This design was run with a modified .lib file in place of the original IHP SG13G2 PDK's. Gate delays, capacitances and power were changed (see the excerpt below), so these are not the results of the original IHP SG13G2. The PDK's .lef, .gds and wire RC files are unchanged.

[src/rtl/accum_sequencer_if.sv]
// Requester-side handshake bundle for accum_sequencer: two operand channels sharing one grant.
// master : requester side (drives valid/data, observes ready).
// slave  : sequencer side (observes valid/data, drives ready).
interface accum_sequencer_if #(
  parameter int WIDTH = 8
);
  logic [1:0]       req_valid;
  logic [WIDTH-1:0] req_data0;
  logic [WIDTH-1:0] req_data1;
  logic [1:0]       req_ready;

  modport master (
    output req_valid,
    output req_data0,
    output req_data1,
    input  req_ready
  );

  modport slave (
    input  req_valid,
    input  req_data0,
    input  req_data1,
    output req_ready
  );
endinterface

[src/rtl/accum_sequencer.sv]
// Purpose: two-requester round-robin arbiter feeding an 8-bit accumulate datapath (acc + sticky carry + op count).
// Latency: operand accepted at edge E0, committed at E1 (PACED=0) or at the first step_en edge (PACED=1); done follows.
// Backpressure: at most one req_ready bit high, only in IDLE and never during clear; one operand in flight.
//
// Ports:
//   clk, resetn        clock, asynchronous active-low reset
//   clear              synchronous clear of acc/overflow/op_count (highest priority, drops held operand)
//   step_en            commit strobe used when PACED=1
//   req                slave side of accum_sequencer_if (req_valid, req_data0/1, req_ready)
//   acc, overflow      accumulator and sticky carry-out
//   op_count           saturating committed-operation counter
//   last_src           requester index of the most recent commit
//   busy, done         operand held / one-cycle pulse after each commit
module accum_sequencer #(
  parameter int WIDTH = 8,
  parameter int CNT_W = 4,
  parameter int PACED = 0
) (
  input  logic             clk,
  input  logic             resetn,
  input  logic             clear,
  input  logic             step_en,
  accum_sequencer_if.slave req,
  output logic [WIDTH-1:0] acc,
  output logic             overflow,
  output logic [CNT_W-1:0] op_count,
  output logic             last_src,
  output logic             busy,
  output logic             done
);

  localparam logic [0:0] ST_IDLE = 1'b0;
  localparam logic [0:0] ST_ADD  = 1'b1;

  logic [0:0]       state;
  logic             rr;        // requester to favour when both are valid
  logic [WIDTH-1:0] op;        // held operand
  logic             src;       // requester that supplied the held operand

  logic             gnt_any;
  logic             gnt_idx;
  logic             xfer;
  logic             commit;
  logic [WIDTH:0]   sum;

  // Combinational grant: a lone requester wins outright; on contention the rr pointer decides.
  always_comb begin
    gnt_any = |req.req_valid;
    gnt_idx = (req.req_valid == 2'b11) ? rr : req.req_valid[1];
    req.req_ready = 2'b00;
    if ((state == ST_IDLE) && !clear && gnt_any) begin
      req.req_ready = gnt_idx ? 2'b10 : 2'b01;
    end
  end

  assign xfer   = |(req.req_valid & req.req_ready);
  assign commit = (state == ST_ADD) && !clear && ((PACED == 0) || step_en);
  assign sum    = {1'b0, acc} + {1'b0, op};
  assign busy   = (state == ST_ADD);

  always_ff @(posedge clk or negedge resetn) begin
    if (!resetn) begin
      state    <= ST_IDLE;
      rr       <= 1'b0;
      op       <= '0;
      src      <= 1'b0;
      acc      <= '0;
      overflow <= 1'b0;
      op_count <= '0;
      last_src <= 1'b0;
      done     <= 1'b0;
    end else begin
      done <= 1'b0;
      if (clear) begin
        // last_src and rr deliberately survive a clear; a held operand is simply abandoned.
        state    <= ST_IDLE;
        acc      <= '0;
        overflow <= 1'b0;
        op_count <= '0;
      end else if (state == ST_IDLE) begin
        if (xfer) begin
          state <= ST_ADD;
          op    <= gnt_idx ? req.req_data1 : req.req_data0;
          src   <= gnt_idx;
          rr    <= ~gnt_idx;
        end
      end else if (commit) begin
        state    <= ST_IDLE;
        acc      <= sum[WIDTH-1:0];
        overflow <= overflow | sum[WIDTH];
        if (op_count != {CNT_W{1'b1}}) begin
          op_count <= op_count + 1'b1;
        end
        last_src <= src;
        done     <= 1'b1;
      end
    end
  end

endmodule

[src/flat_wrapper.sv]
// flat-port wrapper written by rule: the top's interface ports become plain ports
module accum_sequencer_flat 
#(
  parameter int WIDTH = 8,
  parameter int CNT_W = 4,
  parameter int PACED = 0
)
  (clk, resetn, clear, step_en, acc, overflow, op_count, last_src, busy, done, req_req_valid, req_req_data0, req_req_data1, req_req_ready);
  accum_sequencer_if #(.WIDTH(WIDTH)) req_i ();
  input  logic clk;
  input  logic resetn;
  input  logic clear;
  input  logic step_en;
  output logic [WIDTH-1:0] acc;
  output logic overflow;
  output logic [CNT_W-1:0] op_count;
  output logic last_src;
  output logic busy;
  output logic done;
  input wire logic [$bits(req_i.req_valid)-1:0] req_req_valid;
  input wire logic [$bits(req_i.req_data0)-1:0] req_req_data0;
  input wire logic [$bits(req_i.req_data1)-1:0] req_req_data1;
  output wire logic [$bits(req_i.req_ready)-1:0] req_req_ready;
  assign req_i.req_valid = req_req_valid;
  assign req_i.req_data0 = req_req_data0;
  assign req_i.req_data1 = req_req_data1;
  assign req_req_ready = req_i.req_ready;
  accum_sequencer #(.WIDTH(WIDTH), .CNT_W(CNT_W), .PACED(PACED)) u_core (.clk(clk), .resetn(resetn), .clear(clear), .step_en(step_en), .req(req_i), .acc(acc), .overflow(overflow), .op_count(op_count), .last_src(last_src), .busy(busy), .done(done));
endmodule
[config.mk]
export PLATFORM = ihp-sg13g2
export DESIGN_NAME = accum_sequencer_flat
export DESIGN_NICKNAME = d
export VERILOG_FILES = /design/src/rtl/accum_sequencer_if.sv /design/src/rtl/accum_sequencer.sv /design/src/flat_wrapper.sv
export SDC_FILE = /design/constraint.sdc
export NUM_CORES = 1
export LEC_CHECK = 0
export ABC_AREA = 1
export ABC_CLOCK_PERIOD_IN_PS = 800
export BUFFER_PORTS_ARGS = -buffer_cell sg13g2_buf_4
export CAP_MARGIN = 40
export CORE_MARGIN = 25
export CORE_UTILIZATION = 53
export DETAILED_ROUTE_END_ITERATION = 16
export GPL_TIMING_DRIVEN = 0
export HOLD_SLACK_MARGIN = 0.15
export LIB_FILES = /design/modified/sg13g2_stdcell_typ_1p20V_25C.lib
export PLACE_DENSITY = 0.81
export SYNTH_ARGS = -nofsm -noshare
export SYNTH_HDL_FRONTEND = slang
export SYNTH_SLANG_ARGS = --single-unit
[constraint.sdc]
create_clock -name clk -period 0.8 [get_ports clk]
set_clock_uncertainty 0.05 [all_clocks]
set_input_delay 0 -clock clk [delete_from_list [all_inputs] [get_ports clk]]
set_output_delay 0 -clock clk [all_outputs]
set_load 0.1 [all_outputs]
[ihp-sg13g2_excerpts/config.mk]
# Excerpt of ihp-sg13g2/config.mk
# A value set with ?= is a default, which the design's own settings replace.
export DONT_USE_CELLS += \
sg13g2_lgcp_1 \
sg13g2_sighold \
sg13g2_slgcp_1 \
sg13g2_dfrbp_2
export IO_PLACER_V ?= Metal2
export IO_PLACER_H ?= Metal3
export CORE_MARGIN ?= 17.5
export PLACE_DENSITY ?= 0.65
export MIN_ROUTING_LAYER    ?= Metal2
export MAX_ROUTING_LAYER    ?= Metal5
[ihp-sg13g2_excerpts/tech.lef]
# Excerpt of ihp-sg13g2/lef/sg13g2_tech.lef
LAYER Metal1
  TYPE ROUTING ;
  DIRECTION HORIZONTAL ;
  PITCH 0.42 ;
  WIDTH 0.16 ;
END Metal1
LAYER Metal2
  TYPE ROUTING ;
  DIRECTION VERTICAL ;
  PITCH 0.48 ;
  WIDTH 0.20 ;
END Metal2
LAYER Metal3
  TYPE ROUTING ;
  DIRECTION HORIZONTAL ;
  PITCH 0.42 ;
  WIDTH 0.20 ;
END Metal3
LAYER Metal4
  TYPE ROUTING ;
  DIRECTION VERTICAL ;
  PITCH 0.48 ;
  WIDTH 0.20 ;
END Metal4
LAYER Metal5
  TYPE ROUTING ;
  DIRECTION HORIZONTAL ;
  PITCH 0.42 ;
  WIDTH 0.20 ;
END Metal5
# Excerpt of ihp-sg13g2/lef/sg13g2_stdcell.lef
SITE CoreSite
  CLASS CORE ;
  SIZE 0.48 BY 3.78 ;
END CoreSite
[ihp-sg13g2_excerpts/setRC.tcl]
# Excerpt of ihp-sg13g2/setRC.tcl
# kohm/um and pF/um, for estimates until the routed wires are extracted.
set_layer_rc -layer Metal2 -resistance 2.53519E-03 -capacitance 1.69121E-04
set_layer_rc -layer Metal3 -resistance 1.54329E-03 -capacitance 1.82832E-04
set_layer_rc -layer Metal4 -resistance 6.31424E-04 -capacitance 1.66454E-04
set_layer_rc -layer Metal5 -resistance 6.84051E-04 -capacitance 8.57431E-05
set_wire_rc -signal -resistance 2.07259E-03 -capacitance 1.73072E-04
set_wire_rc -clock -resistance 2.48603E-03 -capacitance 1.44812E-04
[ihp-sg13g2_excerpts/modified/cells.lib]
/* modified .lib (not the original values) */
/* Excerpt of the modified library that the flow read. It holds, for a selection of cell families,
   the type with the most total area after synthesis (run 1). It also covers part of the worst setup
   path after synthesis (run 1). Delay tables are given for some arcs of that path, cut to the rows
   and columns near its slews and loads. The other tables are samples, cut to their first index
   points. Everything else is left out. */
/* /design/modified/sg13g2_stdcell_typ_1p20V_25C.lib (modified) */
library (sg13g2_stdcell_typ_1p20V_25C) {
  delay_model : table_lookup;
  capacitive_load_unit (1,pf);
  leakage_power_unit : "1pW";
  time_unit : "1ns";
  voltage_unit : "1V";
  nom_voltage : 1.2;
  power_lut_template (POWER_7x7ds1) {
    variable_1 : input_transition_time;
    variable_2 : total_output_net_capacitance;
  }
  lu_table_template (TIMING_DELAY_7x7ds1) {
    variable_1 : input_net_transition;
    variable_2 : total_output_net_capacitance;
  }
  power_lut_template (passive_POWER_7x1ds1) {
    variable_1 : input_transition_time;
  }
  cell (sg13g2_a21o_1) {
    area : 12.7008;
    cell_leakage_power : 296.014;
    pin (X) {
      direction : "output";
      function : "((A1*A2)+B1)";
      timing () {
        related_pin : "A1";
        timing_sense : positive_unate;
        timing_type : combinational;
        cell_rise (TIMING_DELAY_7x7ds1) {
          index_1 ("0.0186, 0.0966, 0.174");
          index_2 ("0.001, 0.0234, 0.039");
          values ( \
            "0.0589612, 0.110566, 0.142695", \
            "0.0851494, 0.136845, 0.168959", \
            "0.103709, 0.156224, 0.188363" \
          );
        }
      }
    }
    pin (A1) {
      direction : "input";
      capacitance : 0.00328827;
    }
    pin (A2) {
      direction : "input";
      capacitance : 0.00339688;
    }
    pin (B1) {
      direction : "input";
      capacitance : 0.00318427;
    }
  }
  cell (sg13g2_dfrbpq_1) {
    area : 48.9888;
    cell_leakage_power : 689.197;
    pin (Q) {
      direction : "output";
      function : "IQ";
      timing () {
        related_pin : "CLK";
        timing_sense : non_unate;
        timing_type : rising_edge;
        cell_rise (TIMING_DELAY_7x7ds1) {
          index_1 ("0.0186, 0.0966");
          index_2 ("0.108, 0.18");
          values ( \
            "0.301147, 0.432604", \
            "0.326216, 0.457757" \
          );
        }
      }
    }
    pin (CLK) {
      direction : "input";
      capacitance : 0.00312974;
      internal_power () {
        rise_power (passive_POWER_7x1ds1) {
          index_1 ("0.0186, 0.0966, 0.174");
          values ( \
            "0.00784323, 0.00756895, 0.0075877" \
          );
        }
      }
    }
    pin (D) {
      direction : "input";
      capacitance : 0.00160417;
    }
    pin (RESET_B) {
      direction : "input";
      capacitance : 0.00574793;
    }
    ff (IQ,IQN) {
      clear : "RESET_B'";
      clocked_on : "CLK";
      next_state : "D";
    }
  }
  cell (sg13g2_inv_1) {
    area : 5.4432;
    cell_leakage_power : 83.7943;
    pin (Y) {
      direction : "output";
      function : "!(A)";
      timing () {
        related_pin : "A";
        timing_sense : negative_unate;
        timing_type : combinational;
        cell_rise (TIMING_DELAY_7x7ds1) {
          index_1 ("0.0186, 0.0966");
          index_2 ("0.001, 0.0234");
          values ( \
            "0.0102824, 0.0424484", \
            "0.0199167, 0.0636895" \
          );
        }
      }
    }
    pin (A) {
      direction : "input";
      capacitance : 0.00249468;
    }
  }
  cell (sg13g2_mux2_1) {
    area : 18.144;
    cell_leakage_power : 248.802;
    pin (X) {
      direction : "output";
      function : "(!S*A0)+(S*A1)";
      timing () {
        related_pin : "A0";
        timing_sense : positive_unate;
        timing_type : combinational;
        cell_rise (TIMING_DELAY_7x7ds1) {
          index_1 ("0.0186, 0.0966");
          index_2 ("0.001, 0.0234, 0.039");
          values ( \
            "0.0412141, 0.0780547, 0.101211", \
            "0.0597405, 0.0967547, 0.119962" \
          );
        }
      }
    }
    pin (A0) {
      direction : "input";
      capacitance : 0.00280836;
    }
    pin (A1) {
      direction : "input";
      capacitance : 0.00291346;
    }
    pin (S) {
      direction : "input";
      capacitance : 0.00510081;
    }
  }
  cell (sg13g2_nand2_1) {
    area : 7.2576;
    cell_leakage_power : 121.056;
    pin (Y) {
      direction : "output";
      function : "!(A*B)";
      internal_power () {
        related_pin : "B";
        rise_power (POWER_7x7ds1) {
          index_1 ("0.0186, 0.0966");
          index_2 ("0.001, 0.0234, 0.039");
          values ( \
            "0.00193733, 0.00208386, 0.00205935", \
            "0.00178582, 0.00194866, 0.00195382" \
          );
        }
      }
    }
    pin (A) {
      direction : "input";
      capacitance : 0.00282821;
    }
    pin (B) {
      direction : "input";
      capacitance : 0.00291856;
    }
  }
  cell (sg13g2_nand2_2) {
    area : 10.8864;
    pin (Y) {
      direction : "output";
      function : "!(A*B)";
      timing () {
        related_pin : "A";
        timing_sense : negative_unate;
        timing_type : combinational;
        cell_rise (TIMING_DELAY_7x7ds1) {
          index_1 ("0.0186, 0.0966");
          index_2 ("0.001, 0.0468");
          values ( \
            "0.0116535, 0.0494151", \
            "0.022214, 0.0737306" \
          );
        }
        cell_fall (TIMING_DELAY_7x7ds1) {
          index_1 ("0.0186, 0.0966");
          index_2 ("0.001, 0.0468");
          values ( \
            "0.0158226, 0.0732376", \
            "0.0277386, 0.0968345" \
          );
        }
      }
      timing () {
        related_pin : "B";
        timing_sense : negative_unate;
        timing_type : combinational;
        cell_fall (TIMING_DELAY_7x7ds1) {
          index_1 ("0.174, 0.3294, 0.6408");
          index_2 ("0.001, 0.0468");
          values ( \
            "0.040314, 0.114971", \
            "0.0498395, 0.144496", \
            "0.0622149, 0.190654" \
          );
        }
      }
    }
    pin (A) {
      direction : "input";
      capacitance : 0.00547979;
    }
    pin (B) {
      direction : "input";
      capacitance : 0.00559887;
    }
  }
  cell (sg13g2_nand3_1) {
    area : 9.072;
    pin (Y) {
      direction : "output";
      function : "!(A*B*C)";
      timing () {
        related_pin : "A";
        timing_sense : negative_unate;
        timing_type : combinational;
        cell_rise (TIMING_DELAY_7x7ds1) {
          index_1 ("0.0186, 0.0966, 0.174");
          index_2 ("0.001, 0.0234, 0.039");
          values ( \
            "0.0146026, 0.0509507, 0.0755968", \
            "0.0280977, 0.0754498, 0.100888", \
            "0.0347942, 0.0949181, 0.123288" \
          );
        }
      }
      timing () {
        related_pin : "B";
        timing_sense : negative_unate;
        timing_type : combinational;
        cell_fall (TIMING_DELAY_7x7ds1) {
          index_1 ("0.0186, 0.0966");
          index_2 ("0.001, 0.0234");
          values ( \
            "0.0303894, 0.107527", \
            "0.0452015, 0.127147" \
          );
        }
      }
    }
    pin (A) {
      direction : "input";
      capacitance : 0.00282217;
    }
    pin (B) {
      direction : "input";
      capacitance : 0.0029493;
    }
    pin (C) {
      direction : "input";
      capacitance : 0.00291959;
    }
  }
  cell (sg13g2_nor2b_1) {
    area : 9.072;
    cell_leakage_power : 211.018;
    pin (Y) {
      direction : "output";
      function : "!(A+!B_N)";
      timing () {
        related_pin : "A";
        timing_sense : negative_unate;
        timing_type : combinational;
        cell_rise (TIMING_DELAY_7x7ds1) {
          index_1 ("0.0186, 0.0966, 0.174");
          index_2 ("0.001, 0.0234");
          values ( \
            "0.0317898, 0.151279", \
            "0.0524287, 0.183024", \
            "0.0635547, 0.213122" \
          );
        }
      }
    }
    pin (A) {
      direction : "input";
      capacitance : 0.00280654;
    }
    pin (B_N) {
      direction : "input";
      capacitance : 0.00217529;
    }
  }
  cell (sg13g2_o21ai_1) {
    area : 9.072;
    cell_leakage_power : 200.091;
    pin (Y) {
      direction : "output";
      function : "!((A1+A2)*B1)";
      timing () {
        related_pin : "A1";
        timing_sense : negative_unate;
        timing_type : combinational;
        cell_rise (TIMING_DELAY_7x7ds1) {
          index_1 ("0.0186, 0.0966");
          index_2 ("0.001, 0.0234");
          values ( \
            "0.0380997, 0.127467", \
            "0.0543485, 0.145938" \
          );
        }
      }
      internal_power () {
        related_pin : "B1";
        rise_power (POWER_7x7ds1) {
          index_1 ("0.0186, 0.0966");
          index_2 ("0.001, 0.0234");
          values ( \
            "0.00176066, 0.00229458", \
            "0.00160122, 0.0020492" \
          );
        }
      }
    }
    pin (A1) {
      direction : "input";
      capacitance : 0.00350641;
    }
    pin (A2) {
      direction : "input";
      capacitance : 0.00347422;
    }
    pin (B1) {
      direction : "input";
      capacitance : 0.00333802;
    }
  }
  cell (sg13g2_or2_1) {
    area : 9.072;
    cell_leakage_power : 171.194;
    pin (X) {
      direction : "output";
      function : "(A+B)";
      timing () {
        related_pin : "A";
        timing_sense : positive_unate;
        timing_type : combinational;
        cell_rise (TIMING_DELAY_7x7ds1) {
          index_1 ("0.0186, 0.0966");
          index_2 ("0.001, 0.0234, 0.039");
          values ( \
            "0.038893, 0.0844153, 0.114384", \
            "0.064536, 0.110419, 0.140425" \
          );
        }
      }
    }
    pin (A) {
      direction : "input";
      capacitance : 0.00271563;
    }
    pin (B) {
      direction : "input";
      capacitance : 0.00252683;
    }
  }
  cell (sg13g2_xor2_1) {
    area : 14.5152;
    cell_leakage_power : 197.754;
    pin (X) {
      direction : "output";
      function : "(A^B)";
      timing () {
        related_pin : "A";
        timing_sense : non_unate;
        timing_type : combinational;
        cell_rise (TIMING_DELAY_7x7ds1) {
          index_1 ("0.0186, 0.0966, 0.174");
          index_2 ("0.001, 0.0234, 0.039");
          values ( \
            "0.038172, 0.123934, 0.182671", \
            "0.0567707, 0.145449, 0.204378", \
            "0.0681525, 0.16356, 0.222982" \
          );
        }
      }
    }
    pin (A) {
      direction : "input";
      capacitance : 0.00718159;
    }
    pin (B) {
      direction : "input";
      capacitance : 0.00641951;
    }
  }
}
The following results are with the modified .lib, not the original.
Cells and area after synthesis (run 1), for the excerpt's cell types
Instances and area
  dfrbpq_1: number 26, area of all instances 1273.7 µm²
  nand2_1: number 32, area of all instances 232.2 µm²
  o21ai_1: number 20, area of all instances 181.4 µm²
  nand2_2: number 16, area of all instances 174.2 µm²
  nand3_1: number 18, area of all instances 163.3 µm²
  inv_1: number 24, area of all instances 130.6 µm²
  a21o_1: number 5, area of all instances 63.5 µm²
  xor2_1: number 4, area of all instances 58.1 µm²
  mux2_1: number 2, area of all instances 36.3 µm²
  or2_1: number 4, area of all instances 36.3 µm²
  nor2b_1: number 1, area of all instances 9.1 µm²
  other types (6): number 17, area of all instances 163.3 µm²
  all cells: number 169, area of all instances 2522.0 µm²

Worst setup path after synthesis (run 1), arc by arc
No wires, ideal clock.
Start of the path
  path kind: register to register
  clock arrival at the launching flip-flop: 0.0000 ns
Arc by arc
  dfrbpq_1: pins CLK->Q, transitions rise->rise, input slew 0.0000 ns, output load 0.1114 pF, arc delay 0.3014 ns, arrival at the output 0.3014 ns
  nand2_2: pins B->Y, transitions rise->fall, input slew 0.3010 ns, output load 0.0095 pF, arc delay 0.0649 ns, arrival at the output 0.3663 ns
  o21ai_1: pins A1->Y, transitions fall->rise, input slew 0.0416 ns, output load 0.0082 pF, arc delay 0.0716 ns, arrival at the output 0.4380 ns
  nand2_2: pins A->Y, transitions rise->fall, input slew 0.0668 ns, output load 0.0082 pF, arc delay 0.0333 ns, arrival at the output 0.4713 ns
  nand2_2: pins A->Y, transitions fall->rise, input slew 0.0257 ns, output load 0.0082 pF, arc delay 0.0187 ns, arrival at the output 0.4900 ns
  nand2_2: pins A->Y, transitions rise->fall, input slew 0.0197 ns, output load 0.0082 pF, arc delay 0.0250 ns, arrival at the output 0.5150 ns
  nand2_2: pins A->Y, transitions fall->rise, input slew 0.0241 ns, output load 0.0082 pF, arc delay 0.0184 ns, arrival at the output 0.5335 ns
  nand2_2: pins A->Y, transitions rise->fall, input slew 0.0197 ns, output load 0.0082 pF, arc delay 0.0250 ns, arrival at the output 0.5585 ns
  nand2_2: pins A->Y, transitions fall->rise, input slew 0.0241 ns, output load 0.0082 pF, arc delay 0.0184 ns, arrival at the output 0.5770 ns
  nand2_2: pins A->Y, transitions rise->fall, input slew 0.0197 ns, output load 0.0110 pF, arc delay 0.0285 ns, arrival at the output 0.6055 ns
  nand2_2: pins A->Y, transitions fall->rise, input slew 0.0284 ns, output load 0.0113 pF, arc delay 0.0219 ns, arrival at the output 0.6274 ns
  nand2_2: pins A->Y, transitions rise->fall, input slew 0.0241 ns, output load 0.0082 pF, arc delay 0.0258 ns, arrival at the output 0.6532 ns
  nand3_1: pins A->Y, transitions fall->rise, input slew 0.0214 ns, output load 0.0030 pF, arc delay 0.0185 ns, arrival at the output 0.6716 ns
  nand3_1: pins B->Y, transitions rise->fall, input slew 0.0199 ns, output load 0.0028 pF, arc delay 0.0368 ns, arrival at the output 0.7084 ns
  nand2_1: pins A->Y, transitions fall->rise, input slew 0.0274 ns, output load 0.0016 pF, arc delay 0.0153 ns, arrival at the output 0.7237 ns
End of the path
  arrival time: 0.7237 ns
  required time: 0.6751 ns
  setup slack: -0.0486 ns

The following results are with the modified .lib, not the original.
==> impl_metrics.yaml, run 1 <==
pwr:
  p_per_area_nw_per_um2: 809
  peakVddDrop_mv: 6.97
  p_leak_nw: 112
timing:
  tightestPinTransition_ns: 0.254
  relSlewSlack: 0.899
  finalCriticalPeriod_ns: 0.782
  finalHoldViolCount: 7
  finalSetupViolCount: 0
  clock.fmax_ghz: 1.28
  slew_violations: 0
  drv_fanout: 0
  finalCritPeriodShare: 0.977
  whs_ns: -0.129
die:
  dieArea_um2: 14200
  die_w_um: 119
  start_util: 0.576
  die_y_um: 119
  design.core.area_um2: 4380
  row_count: 17
  well_tap_count: 0
  pin_count: 40
synth:
  yosysWarnings: 1
  synth_nets: 191
  ys_seq_area_frac: 0.505
  synth_area_um2: 2520
  syn_inst: 169
  synth.distinct_cells: 17
  ys_ff_latch: 26
  syn_avg_cell_area_um2: 14.9
setup_path:
  endpoint_kind: "flop"
  crit_arrival_ns: 0.85
  path_class: "in2reg"
  critPathMaxFanout: 6
  worstPathRequired_ns: 0.86
  start_kind: "input port"
detailed_routing:
  via_per_inst: 5.80
  drtAntennaViolNets: 0
  drtPass1Iterations: 4
  drt-wirelength-per-cell_um: 26.9
  vias: 1486
  drc: 0
  wirelength_um: 6900
  drt_iter0_drc: 149
final_layout:
  stdcell_count: 256
  final_cell_mix: "38 x buf_4, 31 x nand2_1, 22 x inv_1"
  fillers: 143
  final_common_cell: "buf_4"
  design.final.nets: 277
  drive_gt1_frac: 0.320
  antennaDiodeCount: 0
  multi_input_area_um2: 1040
  regArea_um2: 1280
  syn2layout_area_growth_pct: 48.1
global_routing:
  grt_usage: 0.0637
  grt_pass1_wl_um: 9790
  use_metal2: 0.166
  grtUsagemetal4: 0.00432
  use_metal3: 0.0935
  first_global_vias: 1399
  grt_antenna_before_repair: 0
  grt-busiest-layer: "Metal2"
  grt-ovfl-total: 0
  grt_max_degree: 9
clock_tree:
  cts.clk_slew.worst_paths_ns: 0.08
  cts_buffer_depth: 2
  worstSkewPairLatency_ns: 0.20
  htreeDepth: 2
  cts_tree: "done"
  cts-root-buf: "buf_2"
  clkSinkCount: 26
  cts_buffers: 5
placed_design:
  hpwl_um: 4250
  dp.cells: 215
  place.gp.congestion: 0.534
  portBuffers: 38
flow_run:
  maxCapViolations: 0
min_path:
  min_path_type: "in2reg"
outcome:
  violations: "negative hold slack"
  status: "finished, violations left"
## cell families (layout without fill, tap and decap cells)
kind of cell,count (synthesis),in the layout,synth area share
muxes,2,2,0.0144
and+or+nand+nor,78,78,0.270
buffers and inverters,33,120,0.0849
DFF,26,26,0.505
xor gates and xnor gates,4,4,0.0230
AOI/OAI and AO/OA,26,26,0.103
## flip-flops by register name (all words and copies together) (netlist names)
register,count
u_core.src,1
u_core.overflow,1
u_core.busy,1
u_core.op,8
u_core.last_src,1
u_core.rr,1
u_core.acc,8
u_core.op_count,4
u_core.done,1
## metrics by stage
step | instance area [um2] | setup WS (ns) | utilization | total power [mW] | setup TNS [ns]
2_1_floorplan | 2530 | 0.0398 | - | 2.11 | 0
3_3_place_gp | 3080 | 0.125 | 0.704 | 2.33 | 0
3_5_place_dp | 3140 | -0.0949 | 0.717 | 2.38 | -0.668
4_1_cts | 3620 | 0.00437 | 0.826 | 2.95 | 0
5_1_grt | 3730 | -0.0291 | 0.853 | 3.15 | -0.0624
6_report | 3730 | 0.0183 | 0.853 | 3.02 | 0
## timing repair
action	4_1_cts	5_1_grt
endpoints found under the hold margin	26	20
resized for setup	10	4
hold buffers	19	1
setup buffers	2	11
endpoints found under the setup margin	11	3
pin swaps	0	1
## cells in the mapped netlist, drive strengths merged
cell | number | share of area
nand2 | 48 | 0.16
inv | 33 | 0.085
dfrbpq | 26 | 0.51
o21ai | 20 | 0.072
nand3 | 18 | 0.065
nand2b | 6 | 0.022
a21o | 5 | 0.025
or2 | 4 | 0.014
xor2 | 4 | 0.023
mux2 | 2 | 0.014
a221oi | 1 | 0.0058
nand4 | 1 | 0.0043
nor2b | 1 | 0.0036
## critical path: stages
cell and delay, ns:
dlygate4sd3_1 0.32, buf_4 0.08, inv_1 0.02, o21ai_1 0.07, buf_2 0.09, nand2_2 0.04
inv_4 0.02, buf_2 0.10, a21o_1 0.10
## final cells by class
cell class	instances	area share
inverters	33	0.0603
multi-input cells	110	0.278
clock buffers	8	0.0219
flip-flops and latches	26	0.344
repair buffers	79	0.296
## layer usage
metal / routed length (um) / vias to the layer above
Metal4: 521 / 0
Metal2: 3500 / 675
Metal5: 0 / -
Metal3: 2870 / 85
Metal1: - / 726
## final timing paths
path,start,end,slack [ns],cells past startpoint
min in group asynchronous,resetn,u_core.op[5]$_DFFE_PN0P_,0.15,3
hold reg to reg,u_core.last_src$_DFFE_PN0P_,u_core.last_src$_DFFE_PN0P_,0.14,2
max in group asynchronous,resetn,u_core.acc[6]$_DFFE_PN0P_,0.41,3
hold / removal,clear,u_core.op_count[2]$_DFFE_PN0P_,-0.13,2
setup reg to reg,u_core.busy$_DFF_PN0_,u_core.op[0]$_DFFE_PN0P_,0.02,11
setup / recovery,req_req_valid[0],u_core.op[0]$_DFFE_PN0P_,0.02,9
## power breakdown
part           internal [mW]  switching [mW]
Sequential              1.39           0.102
Clock                  0.212           0.305
Combinational          0.383           0.624
No activity file was read; power rests on OpenSTA's default activity.
==> run 2, diff against run 1 <==
- HOLD_SLACK_MARGIN: 0.15 -> 0.06
The following results are with the modified .lib, not the original.
==> run 2 against run 1 <==
Critical path type unchanged. Critical endpoint unchanged. Die area did not move. Critical path depth is the same. Count of clock-buffer cells in the layout stayed put. Final cell count unchanged. Combinational power about the same. The run still ends with negative hold slack unresolved. Fmax grew 0.23%.
==> impl_metrics.yaml, run 2 (synthesized netlist as in run 1, its figures left out) <==
global_routing:
  grt-ovfl-total: 0
  use_metal3: 0.0935
  grt-busiest-layer: "Metal2"
  use_metal2: 0.166
  grt_antenna_before_repair: 0
  grt_max_degree: 9
  grtUsagemetal4: 0.00432
  first_global_vias: 1400
  grt_pass1_wl_um: 9790
  grt_usage: 0.0637
die:
  well_tap_count: 0
  design.core.area_um2: 4380
  dieArea_um2: 14200
  die_y_um: 119
  pin_count: 40
  die_w_um: 119
  start_util: 0.576
  row_count: 17
placed_design:
  postPlaceCellArea_um2: 3140
  portBuffers: 38
  dp.cells: 215
  hpwl_um: 4250
  place.gp.congestion: 0.534
  preCtsSetupSlack_ns: -0.0949
final_layout:
  drive_gt1_frac: 0.320
  stdcell_count: 256
  antennaDiodeCount: 0
  design.final.nets: 277
  reg_top3: "u_core.acc (8), u_core.op (8), u_core.op_count (4)"
  syn2layout_area_growth_pct: 48.1
  final_cell_mix: "38 x buf_4, 31 x nand2_1, 22 x inv_1"
  final_util: 0.853
  regArea_um2: 1280
  final_common_cell: "buf_4"
  multi_input_area_um2: 1040
  fin_area_um2: 3730
  fillers: 143
timing:
  finalSetupViolCount: 0
  drv_fanout: 0
  finalCritPeriodShare: 0.975
  finalCriticalPeriod_ns: 0.780
  whs_ns: -0.129
  layout_setup_ws_ns: 0.0201
  fin_setup_tns_ns: 0
  clock.fmax_ghz: 1.28
  tightestPinTransition_ns: 0.267
  finalHoldViolCount: 7
  slew_violations: 0
  relSlewSlack: 0.893
setup_path:
  critPathMaxFanout: 6
  rr_worst_depth: 11
  rrSetupSlack_ns: 0.02
  endpoint_kind: "flop"
  worstPathRequired_ns: 0.86
  start_kind: "input port"
  crit_arrival_ns: 0.84
  r2r-start: "u_core.busy$_DFF_PN0_"
  path_class: "in2reg"
  r2r_end: "u_core.op[0]$_DFFE_PN0P_"
detailed_routing:
  route.metal4.wl_um: 514
  via_per_inst: 5.80
  drc: 0
  wirelength_um: 6900
  vias: 1486
  drt_iter0_drc: 144
  drtAntennaViolNets: 0
  drtPass1Iterations: 4
  drt-wirelength-per-cell_um: 27.0
  metal2Wirelength_um: 3520
  metal3_length_um: 2860
flow_run:
  maxCapViolations: 0
clock_tree:
  cts_tree: "done"
  cts-root-buf: "buf_2"
  clkSinkCount: 26
  cts.clk_slew.worst_paths_ns: 0.08
  worstSkewPairLatency_ns: 0.20
  cts_buffer_depth: 2
  htreeDepth: 2
  cts_buffers: 5
pwr:
  p_leak_nw: 112
  peakVddDrop_mv: 6.96
  power.total_mw: 3.02
  p_per_area_nw_per_um2: 808
min_path:
  hp-start: "clear"
  hold_depth: 2
  hold_path_end: "u_core.op_count[2]$_DFFE_PN0P_"
  min_path_type: "in2reg"
outcome:
  status: "finished, violations left"
  violations: "negative hold slack"
run 2: layout make-up:
cell class                 count  share of cell area
clock buffer                   8              0.0219
multi-input combinational    110               0.278
sequential                    26               0.344
timing repair buffer          79               0.296
inverter                      33              0.0603
run 2: power by group:
group          switching (mW)  total, mW  internal [mW]
combinational           0.624       1.01          0.383
sequential              0.102       1.50           1.39
clock                   0.304      0.516          0.212
run 2: critical path, stage by stage:
cell and delay [ns]:
dlygate4sd3_1 0.32, buf_4 0.08, inv_1 0.02, o21ai_1 0.07, buf_2 0.09, nand2_2 0.04
inv_4 0.02, buf_2 0.10, a21o_1 0.10
run 2: how the worst max path moves through the flow:
stage                                    from                   endpoint  slack, ns
CTS                     u_core.busy$_DFF_PN0_           req_req_ready[0]      0.004
floorplan           u_core.acc[4]$_DFFE_PN0P_  u_core.acc[7]$_DFFE_PN0P_       0.04
global route            u_core.busy$_DFF_PN0_           req_req_ready[0]      -0.03
global placement    u_core.acc[1]$_DFFE_PN0P_  u_core.acc[7]$_DFFE_PN0P_       0.12
detailed placement      u_core.busy$_DFF_PN0_           req_req_ready[0]      -0.09
finish                       req_req_valid[0]   u_core.op[0]$_DFFE_PN0P_       0.02
run 2: timing repair:
action / 4_1_cts / 5_1_grt
pin swaps: 0 / 1
hold endpoints to repair: 26 / 11
endpoints found under the setup margin: 11 / 3
hold buffers: 19 / 1
gates resized for setup: 10 / 4
setup buffers: 2 / 11
run 2: routing by layer:
| metal | vias up | part of all wire |
|---|---|---|
| Metal3 | 82 | 0.41 |
| Metal4 | 0 | 0.074 |
| Metal2 | 677 | 0.51 |
| Metal5 | - | 0 |
| Metal1 | 727 | - |
==> run 3, diff against run 2 <==
- CORE_UTILIZATION: 53 -> 46
- PLACE_DENSITY: 0.81 -> 0.72
The following results are with the modified .lib, not the original.
==> run 3 against run 2 <==
The flow finishes with violations (negative hold slack, negative setup slack). Largest cell class unchanged. Via count decreased by 9.5%. Sequential power hardly changed. Critical path depth shrank 1. Clock power up 22%. Wire length fell by 16%. Sequential cell count unchanged. Global-route usage decreased by 1.1 points. Critical endpoint is now u_core.op[6]$_DFFE_PN0P_. Total power increased by 2.5%. Non-clock buffer count shrank 2.
==> impl_metrics.yaml, run 3 (synthesized netlist as in run 1, its figures left out) <==
global_routing:
  grt_max_degree: 9
  grt_antenna_before_repair: 0
  grt_usage: 0.0531
  grt-ovfl-total: 0
  grt_pass1_wl_um: 9090
  first_global_vias: 1357
detailed_routing:
  drt_iter0_drc: 55
  drtAntennaViolNets: 0
  vias: 1345
  metal2Wirelength_um: 3050
  drtPass1Iterations: 4
  metal3_length_um: 2580
  routed.top_layer: "Metal4"
  drt-wirelength-per-cell_um: 22.9
  wirelength_um: 5820
  route.metal4.wl_um: 182
  drc: 0
  via_per_inst: 5.30
placed_design:
  dp.cells: 215
  place.gp.congestion: 0.557
  portBuffers: 38
  preCtsSetupSlack_ns: -0.109
  hpwl_um: 4240
  postPlaceCellArea_um2: 3140
timing:
  relSlewSlack: 0.908
  tightestPinTransition_ns: 0.232
  finalCriticalPeriod_ns: 0.800
  slew_violations: 0
  layout_setup_ws_ns: -0.000328
  whs_ns: -0.118
  finalCritPeriodShare: 1.00
  drv_fanout: 0
  finalSetupViolCount: 1
  rsz0062_at_grt: "true"
  clock.fmax_ghz: 1.25
  finalHoldViolCount: 6
setup_path:
  r2r-start: "u_core.busy$_DFF_PN0_"
  r2r_end: "u_core.acc[7]$_DFFE_PN0P_"
  crit_path_end: "u_core.op[6]$_DFFE_PN0P_"
  critPathMaxFanout: 2
  crit_arrival_ns: 0.86
  crit_path_start: "req_req_valid[1]"
  rrSetupSlack_ns: 0.04
  worstPathRequired_ns: 0.86
  max_stage_delay_ns: 0.34
  rr_worst_depth: 7
  path_class: "in2reg"
  crit_slowest_cell: "dlygate4sd3_1"
  path_cells: "buf_4 -> dlygate4sd3_1 -> o21ai_1 -> inv_1 -> nand2b_1 -> dlygate4sd3_1 -> nand3_1 -> o21ai_1"
  start_kind: "input port"
  endpoint_kind: "flop"
pwr:
  peakVddDrop_mv: 17.6
  p_per_area_nw_per_um2: 826
  seq_power_share: 0.484
  p_sw_frac: 0.323
  power_frac_comb: 0.313
  p_sw_mw: 1.00
  intPower_mw: 2.09
  power_frac_clock: 0.203
  p_leak_nw: 196
flow_run:
  maxCapViolations: 0
die:
  dieArea_um2: 15400
  die_y_um: 124
  well_tap_count: 0
  pin_count: 40
  start_util: 0.478
  die_w_um: 124
  design.core.area_um2: 5270
  row_count: 19
clock_tree:
  cts_tree: "done"
  htreeDepth: 2
  cts.clk_slew.worst_paths_ns: 0.05
  cts_buffers: 5
  worstSkewPairLatency_ns: 0.18
  cts_buffer_depth: 2
  cts-root-buf: "buf_4"
  clkSinkCount: 26
min_path:
  min_path_type: "in2reg"
outcome:
  status: "finished, violations left"
  violations: "negative hold slack, negative setup slack"
final_layout:
  stdcell_count: 254
  regArea_um2: 1290
  fin_area_um2: 3740
  multi_input_area_um2: 1040
  final_common_cell: "buf_4"
  reg_top3: "u_core.acc (8), u_core.op (8), u_core.op_count (4)"
  drive_gt1_frac: 0.327
  antennaDiodeCount: 0
  design.final.nets: 275
  fillers: 238
  syn2layout_area_growth_pct: 48.5
  final_cell_mix: "44 x buf_4, 31 x nand2_1, 23 x inv_1"
## run 3: changes by cell type in the layout (fill, tap and decap cells not counted)
cell           delta
buf_1             -2
buf_8             -1
inv_1             +1
inv_4             -1
buf_2             -6
dfrbpq_1          -3
buf_4             +6
dlygate4sd3_1     +1
dfrbpq_2          +3
## run 3: worst min-delay path by stage
stage | startpoint | to | slack [ns] | depth (start not counted)
after floorplan | clear | u_core.op_count[2]$_DFFE_PN0P_ | -0.01 | 1
after global placement | clear | u_core.op_count[2]$_DFFE_PN0P_ | 0.06 | 2
after detailed placement | clear | u_core.op_count[2]$_DFFE_PN0P_ | 0.06 | 2
after CTS | clear | u_core.op_count[2]$_DFFE_PN0P_ | -0.12 | 2
after global routing | clear | u_core.op_count[2]$_DFFE_PN0P_ | -0.13 | 2
final | clear | u_core.op_count[2]$_DFFE_PN0P_ | -0.12 | 2
## run 3: layout make-up
class	instances	area share
multi-input combinational	110	0.277
inverter	33	0.0586
clock buffer	8	0.0291
sequential	26	0.344
timing repair buffer	77	0.291
## run 3: repair_timing
item	CTS	global route
endpoints found under the hold margin	26	15
gates resized for setup	9	5
setup buffers	2	8
setup endpoints to repair	11	4
pin swaps	0	2
hold buffers	20	3
## run 3: power by group through the flow
stage	Sequential [mW]	Combinational [mW]	Clock (mW)
finish	1.50	0.969	0.627
global route	1.52	1.04	0.674
CTS	1.50	0.948	0.636
detailed placement	1.52	0.859	0
global placement	1.51	0.825	0
floorplan	1.74	0.367	0
## run 3: critical path: cells and delay by family
| kind | cells | cell delay (ns) |
|---|---|---|
| and+or+nand+nor | 2 | 0.05 |
| AOI/OAI and AO/OA | 2 | 0.06 |
| buffers and inverters | 4 | 0.75 |
## run 3: routing by layer
metal | vias up | global-route usage
Metal1 | 725 | -
Metal2 | 589 | 0.134
Metal3 | 31 | 0.0837
Metal4 | 0 | 0
Metal5 | - | 0
## run 3: through the flow
| step | utilization | power, mW | TNS (ns) |
|---|---|---|---|
| floorplan | - | 2.11 | 0 |
| global placement | 0.585 | 2.33 | 0 |
| detailed placement | 0.596 | 2.38 | -0.762 |
| CTS | 0.694 | 3.08 | 0 |
| global route | 0.710 | 3.23 | -0.0363 |
| finish | 0.710 | 3.09 | -0.000328 |
